$ cat src/rtl/alu.sv
// MIPS datapath ALU: AND/OR/ADD/SUB/SLT/NOR on two WIDTH-bit operands, result and zero flag registered.
// Latency: 1 cycle; operands and operation sampled on rising clk, outputs update on that same edge.
// Backpressure: none; a new operation is accepted every cycle and outputs are overwritten each edge.
module alu #(
    parameter int WIDTH = 32
) (
    input  logic             clk,
    input  logic             rst_n,
    input  logic [3:0]       operation,
    input  logic [WIDTH-1:0] data_a,
    input  logic [WIDTH-1:0] data_b,
    output logic [WIDTH-1:0] aluresult,
    output logic             zero
);

    // ALU-control codes produced by the decoder
    localparam logic [3:0] OP_AND = 4'b0000;
    localparam logic [3:0] OP_OR  = 4'b0001;
    localparam logic [3:0] OP_ADD = 4'b0010;
    localparam logic [3:0] OP_SUB = 4'b0110;
    localparam logic [3:0] OP_SLT = 4'b0111;
    localparam logic [3:0] OP_NOR = 4'b1100;

    logic [WIDTH-1:0] next_result;
    logic             signed_lt;

    // Signed compare done directly rather than from the sign of a-b, so overflow cannot flip it
    assign signed_lt = ($signed(data_a) < $signed(data_b));

    // Next result; unknown codes yield 0 so nothing undefined reaches write-back
    always_comb begin
        next_result = '0;
        case (operation)
            OP_AND:  next_result = data_a & data_b;
            OP_OR:   next_result = data_a | data_b;
            OP_ADD:  next_result = data_a + data_b;
            OP_SUB:  next_result = data_a - data_b;
            OP_SLT:  next_result = {{(WIDTH-1){1'b0}}, signed_lt};
            OP_NOR:  next_result = ~(data_a | data_b);
            default: next_result = '0;
        endcase
    end

    // Result and zero registered together so zero always describes the visible aluresult
    always_ff @(posedge clk or negedge rst_n) begin
        if (!rst_n) begin
            aluresult <= '0;
            zero      <= 1'b1;
        end else begin
            aluresult <= next_result;
            zero      <= (next_result == '0);
        end
    end

endmodule

$ cat config.mk
export PLATFORM = asap7
export DESIGN_NAME = alu
export DESIGN_NICKNAME = d
export VERILOG_FILES = /design/src/rtl/alu.sv
export SDC_FILE = /design/constraint.sdc
export NUM_CORES = 1
export LEC_CHECK = 0
export BUFFER_PORTS_ARGS = -buffer_cell BUFx3_ASAP7_75t_R
export CORE_AREA = 1 1 23.2 23.4
export CORNER = WC
export CTS_CLUSTER_SIZE = 24
export DETAILED_ROUTE_END_ITERATION = 8
export DIE_AREA = 0 0 24.2 24.4
export PLACE_DENSITY = 0.52
export SLEW_MARGIN = 20
export SYNTH_ARGS = -nofsm -noshare
export SYNTH_HDL_FRONTEND = slang
export SYNTH_SLANG_ARGS = --single-unit
$ cat constraint.sdc
# times in ps, capacitances in fF
create_clock -name clk -period 980 [get_ports clk]
set_input_delay 98 -clock clk [delete_from_list [all_inputs] [get_ports clk]]
set_output_delay 98 -clock clk [all_outputs]
set_load 10 [all_outputs]
* Word level (Yosys, flattened, before mapping)
Index checks and enable logic that the tools add are counted.
** Word-level totals
- Input port bits :: 70
- Memories kept :: 0
- Output and inout bits :: 33
- Memory bits (read-only) :: 0
- Word-level logic and storage cells :: 16
- Latch bits :: 0
- Flip-flop bits (word level) :: 33
- Bits in writable memories :: 0
** Cells by class
- Add/sub/neg operators :: 2
- Multipliers :: 0
- Order comparisons :: 1
- Reductions and logical operators :: 2
- Div/mod/pow operators :: 0
- Shift-type cells :: 0
- Bitwise operators :: 3
- Eq/ne operators :: 5
- Muxes and demuxes :: 1
** Operators by type and width (count)
- $pmux 32 s6 :: 1
- $add 32x32->32 :: 1
- $and 32x32->32 :: 1
- $logic_not 32->1 :: 1
- $lt 32x32->1 :: 1
- $not 32->32 :: 1
- $or 32x32->32 :: 1
- $sub 32x32->32 :: 1
- $eq 4x3->1 const B :: 2
- $eq 4x1->1 const B :: 1
- $eq 4x2->1 const B :: 1
- $eq 4x4->1 const B :: 1
- $logic_not 4->1 :: 1

* Longest topological paths before layout
Gate-level depths: netlist (run 1).
- Word-level depth :: 4
- Mapped depth :: 23
- Mapped depth without buffers :: 22

* Least setup slack after synthesis (run 1)
Ideal clock, no wire load.
- Kind :: input port to flip-flop
- From :: input port data_a[14]
- To :: register zero
- Required time :: 944.0 ps
- Slack :: -40.8 ps
- Buffers on the path :: 1
- Library setup time :: 36.0 ps
- Stages on the path :: 23
- Arrival time :: 984.8 ps
- Cell sequence :: BUFx2 > XNOR2x2 > AND2x2 > AND3x1 > AND2x2 > AO22x1 > AO21x1 > OA31x2 > MAJx2 > AO21x1 > OAI21x1 > FAx1 > INVx1 > AND5x1 > AO221x1 > AO31x2 > NOR2x1 > AND4x1 > AND4x1 > AND5x1 > AND4x1 > AND4x1 > AND4x2
** On the way
- Elaborated cells on any way between the ends :: 8
- Classes of those cells :: 2 x add/sub; 1 x order compare; 1 x mux; 3 x bitwise; 1 x reduce/logical
** RTL lines
- start, declared :: RTL line 10 : input logic [WIDTH-1:0] data_a,
- $lt 32x32->1 :: RTL line 28 : assign signed_lt = ($signed(data_a) < $signed(data_b));
- $pmux 32 s6 :: RTL line 33 : case (operation)
- net next_result[0] :: RTL line 24 : logic [WIDTH-1:0] next_result;
- $logic_not 32->1 :: RTL line 51 : zero <= (next_result == '0);
- end signal, assigned :: RTL line 51
- end, declared :: RTL line 13 : output logic zero
The timed path passes the listed nets, and every way through them passes these cells.

* Worst setup path in the final report (run 1)
- From :: input port data_b[13]
- To :: register zero
** On the way
- Elaborated cells on any way between the ends :: 8
- Classes of those cells :: 2 x add/sub; 1 x order compare; 1 x mux; 3 x bitwise; 1 x reduce/logical
** RTL lines
- start, declared :: RTL line 11 : input logic [WIDTH-1:0] data_b,
- $lt 32x32->1 :: RTL line 28
- $pmux 32 s6 :: RTL line 33
- net next_result[0] :: RTL line 24
- $logic_not 32->1 :: RTL line 51
The timed path passes the listed nets, and every way through them passes these cells.

==> results of run 1 <==
==> critical path, stage by stage <==
cell	delay, ps
BUFx3	27
XNOR2x2	47
AND2x4	29
AND3x4	44
AND2x4	29
AO22x2	38
AO21x1	35
OA31x2	44
MAJx2	33
AO21x1	26
OAI21x1	23
FAx1	37
INVx1	21
AND5x1	33
AO221x1	48
AO31x2	35
NOR2x1	14
AND4x1	46
AND4x1	47
AND5x1	63
AND4x1	49
AND4x1	43
AND4x2	51
==> state kept, by name, indices dropped and copies added, names as in the netlist <==
signal / count
zero: 1
aluresult: 32
==> synth_stat cells (all sizes together), types with 31 or more instances <==
master,instances
AND2,104
AO21,89
XOR2,31
NAND2,46
DFFASRHQN,33
NOR2,58
BUF,76
AO221,35
MAJ,41
XNOR2,44
AND3,35
INV,119
==> kinds of logic after synthesis <==
kind of cell	count (synthesis)
adder cells (fa/ha/maj)	44
other	1
buffers and inverters	195
AO/OA/AOI/OAI	308
XOR/XNOR	75
flip-flops	33
AND/OR/NAND/NOR	331
==> layout make-up <==
| type | count | area (sq um) | area share [%] |
|---|---|---|---|
| inverters | 119 | 5.25 | 4.00 |
| multi-input cells | 758 | 87.9 | 67.0 |
| flip-flops and latches | 33 | 12.5 | 9.54 |
| tie cells | 33 | 1.44 | 1.10 |
| repair buffers | 226 | 18.1 | 13.8 |
| clock inverters | 2 | 0.146 | 0.111 |
| clock buffers | 6 | 1.08 | 0.823 |
| well taps | 164 | 4.78 | 3.65 |
==> metal layers <==
layer | up-vias | part of all wire (%) | global-route usage [%]
M1 | 3825 | - | -
M2 | 5400 | 40 | 16.2
M3 | 525 | 47 | 13.9
M4 | 70 | 9.1 | 1.85
M5 | 0 | 3.2 | 1.52
M6 | 0 | 0 | 0
M7 | - | 0 | 0
==> worst paths after layout <==
check                        startpoint                      end  cells after the start
worst min-delay path              rst_n  aluresult[27]$_DFF_PN0_                      1
min in group clk           operation[1]  aluresult[12]$_DFF_PN0_                      4
max in group asynchronous         rst_n           zero$_DFF_PN1_                      1
worst max-delay path         data_b[13]           zero$_DFF_PN1_                     23
==> metrics by stage <==
step	instances	utilization [%]
CTS	1341	26.8
global placement	1333	26.5
finish	1341	26.8
floorplan	1019	-
detailed placement	1333	26.5
global route	1341	26.8
==> power breakdown <==
group	internal [mW]	total, mW	switching [mW]
sequential	0.0266	0.0276	0.000976
combinational	0.0616	0.138	0.0754
clock	0.0175	0.0287	0.0112
total	0.106	0.195	0.0876
==> placed cells by master, fill, tap and decap left out, drive strengths merged, types with 31 or more instances in the layout <==
cell type | netlist | routed
NOR2 | 58 | 58
XNOR2 | 44 | 44
BUF | 76 | 232
AND3 | 35 | 35
AO21 | 89 | 89
AND2 | 104 | 104
MAJ | 41 | 41
TIEHI | 1 | 33
AO221 | 35 | 35
DFFASRHQN | 33 | 33
INV | 119 | 121
XOR2 | 31 | 31
NAND2 | 46 | 46
==> impl_metrics.tcl, run 1 <==
set metrics [dict create \
    status "completed" \
    cts_root_buffer "BUFx8" \
    yosysUniqueCellTypes 53 \
    vdd_drop_max_mv 0.571 \
    synth_adder_area_share_pct 5.35 \
    num-fill-cells 2362 \
    synthCells 987 \
    grt_max_degree 36 \
    dpl_worst_slack_ps -24.4 \
    viasPerCell 7.32 \
    final.min_clock_period_ps 927 \
    clock_sink_count 33 \
    required_ps 1017 \
    setup-tns-final_ps 0 \
    drtIter0Drc 262 \
    io_buffers 102 \
    wl_m2_mm 1.39 \
    num_rows 82 \
    drc_errors 0 \
    criticalPathCategory "in -> reg" \
    synth_compound_area_share_pct 34.8 \
    cts_hold_buf 0 \
    vias 9820 \
    die_x_um 24.2 \
    ant_nets 0 \
    slew_headroom_pct 30.1 \
    yosysSeqAreaShare_pct 11.2 \
    path_clk_slew_ps 22 \
    finalHoldViolCount 0 \
    syn_area_sq_um 112 \
    cts_setup_buffers 0 \
    ys.flop_type "DFFASRHQNx1" \
    finalPower_mw 0.195 \
    synth_xor_area_share_pct 10.8 \
    grt_usage_pct 6.89 \
    finalCritPeriodShare_pct 94.6 \
    cp-end-kind "register" \
    cap_violations 0 \
    setup_viol 0 \
    fin_area_sq_um 131 \
    initial_utilization_pct 22.9 \
    synth_warnings 1 \
    dr_wl_m4_um 314 \
    avgSynthCellArea_sq_um 0.114 \
    ys_async_sr_fraction_pct 100 \
    cts-buffers-inserted 5 \
    htreeDepth 2 \
    gr-total-overflow 0 \
    leakage_nw 1370 \
    min_path_type "in -> async" \
    coreArea_sq_um 490 \
    synth_comb_area_leader "compound AO/OA/AOI/OAI gates" \
    grt_pass1_wl_mm 5.06 \
    cp_max_fo 5 \
    critPathArrivalTime_ps 963 \
    start_kind "primary input" \
    detailed_place_hpwl_mm 2.92 \
    synthSimpleGateAreaFrac_pct 27.2 \
    netlist_top_cells_area "DFFASRHQNx1 (11%), AND2x2 (8.1%), AO21x1 (6.9%)" \
    die_h_um 24.4 \
    synth_top_cell_by_area "DFFASRHQNx1" \
    dpl-instance-area_sq_um 130 \
    ys_ff_latch 33 \
    max-clock-path-buffers 2 \
    wl_m3_mm 1.64 \
    gp_congestion 0.606 \
    rsz0062_at_grt "false" \
    post_cts_resized 0 \
    cts_tree "done" \
    grt_pass1_vias 8901 \
    wl_mm 3.45 \
    slew_violations 0 \
    worst_pin_slew_ps 224 \
    nNetsFinal 1249 \
    power_density_mw_per_mm2 1480 \
    synth_top_area_share_pct 11.2 \
    num_antenna_cells 0 \
    drtPass1Iterations 4 \
    clock.fmax_mhz 1080 \
    wl_per_cell_um 2.57 \
    finalWorstSetupSlack_ps 53.1 \
    top_level_ports 103 \
    drive_gt1_share_pct 47.2 \
    fp.dieArea_sq_um 590 \
    area_delta_synth_final_pct 17.1 \
    whs_ps 49.6 \
]
Note: power is estimated with default switching activity, not from simulation.
==> inputs of run 2 (changes only) <==
- clock period: 980 -> 815 ps (I/O delays scaled with it)
==> run 2 against run 1 <==
  * The run now ends with negative setup slack unresolved
  * Clock power up 11%
  * First-iteration DRC count down 20%
  * Utilization up 0.99 points
  * Hold slack worse by 13 ps
  * Critical endpoint unchanged
  * Clock-buffer cell count up 1
  * Largest cell class unchanged
  * Sequential share of layout area down 0.34 points
  * Die area unchanged
==> impl_metrics.tcl, run 2 (synthesis results as in run 1) <==
set metrics [dict create \
    worst_pin_slew_ps 195 \
    finalWorstSetupSlack_ps -72.4 \
    largest-register "aluresult" \
    wl_mm 3.44 \
    drtIter0Drc 210 \
    viasPerCell 7.25 \
    path_cells "BUFx12f > XNOR2x2 > AND2x4 > AND3x4 > AND2x4 > AO22x2 > AO21x1 > OA31x2 > MAJx2 > AO21x1 > OAI21x1 > FAx1 > INVx1 > AND5x1 > AO221x1 > AO31x2 > NOR2x1 > AND4x1 > AND4x1 > AND5x1 > AND4x1 > AND4x1 > AND4x2" \
    cts_tree "done" \
    area_delta_synth_final_pct 21.4 \
    dpl_worst_slack_ps -164 \
    io_buffers 102 \
    final_common_cell "BUFx2" \
    dr_wl_m4_um 355 \
    cts_root_buffer "BUFx8" \
    die_x_um 24.2 \
    initial_utilization_pct 22.9 \
    finalCritPeriodShare_pct 109 \
    ant_nets 0 \
    detailed_place_hpwl_mm 2.97 \
    crit_cells 23 \
    coreArea_sq_um 490 \
    drtPass1Iterations 4 \
    nNetsFinal 1300 \
    crit_family "simple AND/OR/NAND/NOR gates" \
    cts-buffers-inserted 5 \
    final.min_clock_period_ps 887 \
    fp.dieArea_sq_um 590 \
    cap_violations 0 \
    status "finished with violations" \
    setup_viol 1 \
    num-fill-cells 2334 \
    grt_pass1_vias 8986 \
    finalHoldViolCount 0 \
    start_kind "primary input" \
    min_path_type "in -> async" \
    htreeDepth 2 \
    top_regs "aluresult x32, zero x1" \
    cp_max_fo 4 \
    largest_register_ffs 32 \
    slowest_stage "AND5x1" \
    num_rows 82 \
    num_antenna_cells 0 \
    leakage_nw 1460 \
    cp_slowest_stage_delay_ps 55 \
    vdd_drop_max_mv 0.634 \
    required_ps 850 \
    grt_max_degree 34 \
    criticalPathCategory "in -> reg" \
    wl_per_cell_um 2.47 \
    rsz0062_at_grt "true" \
    power_density_mw_per_mm2 1740 \
    gr-total-overflow 0 \
    wl_m2_mm 1.40 \
    top_level_ports 103 \
    slew_headroom_pct 38.9 \
    wl_m3_mm 1.60 \
    violations "negative setup slack" \
    cts_hold_buf 0 \
    grt_usage_pct 6.87 \
    path_clk_slew_ps 19 \
    slew_violations 0 \
    max-clock-path-buffers 2 \
    whs_ps 36.2 \
    die_h_um 24.4 \
    crit_path_frequent_cell "AND4x1" \
    critPathArrivalTime_ps 922 \
    final_cell_mix "BUFx2 (160), INVx1 (113), BUFx3 (109), AND2x2 (102), AO21x1 (88)" \
    drive_gt1_share_pct 49.8 \
    cp-end-kind "register" \
    grt_pass1_wl_mm 5.07 \
    worst-path-buf-inv 2 \
    gp_congestion 0.599 \
    vias 10100 \
    clock_sink_count 33 \
    drc_errors 0 \
    clock.fmax_mhz 1130 \
]
==> run 2: what timing repair did <==
action                     CTS  global route
setup buffers                3             0
hold endpoints to repair     0             0
gates resized for setup     14             5
pin swaps                   13            11
setup endpoints to repair    1             1
==> run 2: area by class of cell <==
cell class / instances / area, sq um / area share [%]
flip-flops and latches: 33 / 12.5 / 9.20
well taps: 164 / 4.78 / 3.52
repair buffers: 277 / 22.9 / 16.8
inverters: 119 / 5.34 / 3.92
clock buffers: 7 / 1.12 / 0.825
multi-input cells: 758 / 87.9 / 64.7
tie cells: 33 / 1.44 / 1.06
==> run 2: stage by stage <==
stage | utilization (%) | cells | area (sq um) | total power, mW | setup TNS [ps]
2_1_floorplan | - | 1019 | 115 | 0.164 | -124
3_3_place_gp | 27.3 | 1381 | 134 | 0.203 | -156
3_5_place_dp | 27.3 | 1381 | 134 | 0.204 | -164
4_1_cts | 27.7 | 1391 | 136 | 0.238 | -74.5
5_1_grt | 27.7 | 1391 | 136 | 0.247 | -98.5
6_report | 27.7 | 1391 | 136 | 0.237 | -72.4
==> run 2: routing by layer <==
| metal | track usage (%) | vias to the layer above | share of wire (%) |
|---|---|---|---|
| M1 | - | 3926 | - |
| M2 | 16.6 | 5511 | 41 |
| M3 | 13.6 | 572 | 46 |
| M4 | 1.93 | 72 | 10 |
| M5 | 1.20 | 0 | 2.4 |
| M6 | 0 | 0 | 0 |
| M7 | 0 | - | 0 |
==> run 2: path summary, 6_finish.rpt <==
path,from,end
min in group clk,operation[1],aluresult[12]$_DFF_PN0_
hold / removal,rst_n,aluresult[27]$_DFF_PN0_
max in group asynchronous,rst_n,zero$_DFF_PN1_
setup / recovery,data_a[14],zero$_DFF_PN1_
==> run 2: power breakdown <==
group	total, mW	leakage [nW]	internal, mW	switching (mW)
Combinational	0.171	1370	0.0783	0.0917
Sequential	0.0333	70.0	0.0320	0.00122
Clock	0.0320	20.7	0.0204	0.0116
Total	0.237	1460	0.131	0.105
==> inputs of run 3 (changes only) <==
- CAP_MARGIN: not set -> 5
- GPL_ROUTABILITY_DRIVEN: not set -> 0
- PLACE_DENSITY: 0.52 -> 0.5
- clock period: 815 -> 1120 ps (I/O delays scaled with it)
==> run 3 against run 2 <==
  * The run now ends clean
  * Die area did not move
  * Hold slack improved by 31 ps
  * Final cell count is 12% lower
  * Critical endpoint unchanged
==> impl_metrics.tcl, run 3 (synthesis results as in run 1) <==
set metrics [dict create \
    viasPerCell 7.69 \
    gr-total-overflow 0 \
    cap_violations 0 \
    top_regs "aluresult x32, zero x1" \
    path_clk_slew_ps 21 \
    grt_pass1_wl_mm 4.98 \
    slew_violations 0 \
    finalCritPeriodShare_pct 90.1 \
    area_delta_synth_final_pct 9.55 \
    whs_ps 67.7 \
    drtIter0Drc 249 \
    top_level_ports 103 \
    cp_max_fo 9 \
    ant_nets 0 \
    min_path_type "in -> async" \
    start_kind "primary input" \
    critPathArrivalTime_ps 1045 \
    post_cts_resized 0 \
    setup-tns-final_ps 0 \
    cts_hold_buf 0 \
    final_common_cell "INVx1" \
    wl_mm 3.46 \
    dpl-instance-area_sq_um 121 \
    power_density_mw_per_mm2 1350 \
    detailed_place_hpwl_mm 2.90 \
    grt_max_degree 34 \
    cp-end-kind "register" \
    vdd_drop_max_mv 0.590 \
    grt_pass1_vias 8326 \
    final_cell_mix "INVx1 (118), AND2x2 (104), BUFx3 (103), AO21x1 (89), NOR2x1 (57)" \
    grt_usage_pct 6.85 \
    vias 9464 \
    die_h_um 24.4 \
    slew_headroom_pct 26.8 \
    cts_tree "done" \
    largest_register_ffs 32 \
    htreeDepth 2 \
    worst_pin_slew_ps 234 \
    num_antenna_cells 0 \
    io_buffers 102 \
    clock_sink_count 33 \
    coreArea_sq_um 490 \
    drive_gt1_share_pct 41.2 \
    drtPass1Iterations 4 \
    drc_errors 0 \
    finalHoldViolCount 0 \
    crit_family "simple AND/OR/NAND/NOR gates" \
    required_ps 1156 \
    leakage_nw 1250 \
    path_cells "BUFx3 > XNOR2x2 > AND2x2 > AND3x1 > AND2x2 > AO22x1 > AO21x1 > OA31x2 > MAJx2 > AO21x1 > OAI21x1 > FAx1 > INVx1 > AND5x1 > AO221x1 > AO31x2 > NOR2x1 > AND4x1 > AND4x1 > AND5x1 > AND4x1 > AND4x1 > AND4x2" \
    status "completed" \
    num_rows 82 \
    setup_viol 0 \
    criticalPathCategory "in -> reg" \
    initial_utilization_pct 22.9 \
    clock.fmax_mhz 991 \
    fin_area_sq_um 123 \
    worst-path-buf-inv 2 \
    cts-buffers-inserted 5 \
    rsz0062_at_grt "false" \
    max-clock-path-buffers 2 \
    die_x_um 24.2 \
    cp_slowest_stage_delay_ps 63 \
    fp.dieArea_sq_um 590 \
    cts_setup_buffers 0 \
    nNetsFinal 1138 \
    slowest_stage "AND5x1" \
    cts_root_buffer "BUFx8" \
    largest-register "aluresult" \
    fin_util_pct 25.0 \
    wl_per_cell_um 2.82 \
    crit_path_frequent_cell "AND4x1" \
    final.min_clock_period_ps 1009 \
]
## run 3: cell types whose count changed in the layout (fill, tap and decap cells not counted), moves of 2 or more
cell     before  now
BUFx2       160   13
AO22x1       11   13
BUFx3       109  103
INVx3         3    0
BUFx6f        4    0
INVx2         3    1
AO22x2        2    0
AND2x4        2    0
BUFx10        0    2
AND2x2      102  104
BUFx12f       4    0
INVx1       113  118
## run 3: final cells by class
type | instances | area [sq um]
fill | 2299 | 367
tap | 164 | 4.78
clock buffer | 8 | 1.36
sequential | 33 | 12.5
inverter | 119 | 5.22
tie | 33 | 1.44
multi-input combinational | 758 | 87.6
timing repair buffer | 115 | 9.89
## run 3: worst paths after layout
| path | slack [ps] | depth (start not counted) | startpoint | endpoint |
|---|---|---|---|---|
| max in group asynchronous | 974 | 1 | rst_n | zero$_DFF_PN1_ |
| min in group clk | 111 | 3 | operation[3] | aluresult[0]$_DFF_PN0_ |
| worst max-delay path | 111 | 23 | data_a[13] | zero$_DFF_PN1_ |
| worst min-delay path | 68 | 1 | rst_n | aluresult[21]$_DFF_PN0_ |
## run 3: through the flow
step / power [mW] / setup slack, ps / cells
floorplan: 0.119 / 85.2 / 1019
global placement: 0.139 / 39.5 / 1222
detailed placement: 0.139 / 33.3 / 1222
CTS: 0.167 / 107 / 1230
global route: 0.173 / 83.8 / 1230
finish: 0.166 / 111 / 1230
## run 3: power by group
group	total, mW	internal, mW	leakage [nW]	switching [mW]
sequential	0.0241	0.0232	70.0	0.000796
combinational	0.114	0.0485	1160	0.0645
clock	0.0276	0.0183	25.9	0.00924
## run 3: per-layer routing
metal  wire, um  GRT usage [%]  vias up
M3         1590           13.3      505
M7            0              0        -
M5          110           1.49        0
M2         1480           16.9     5287
M1            -              -     3603
M4          283           1.60       69
M6            0              0        0
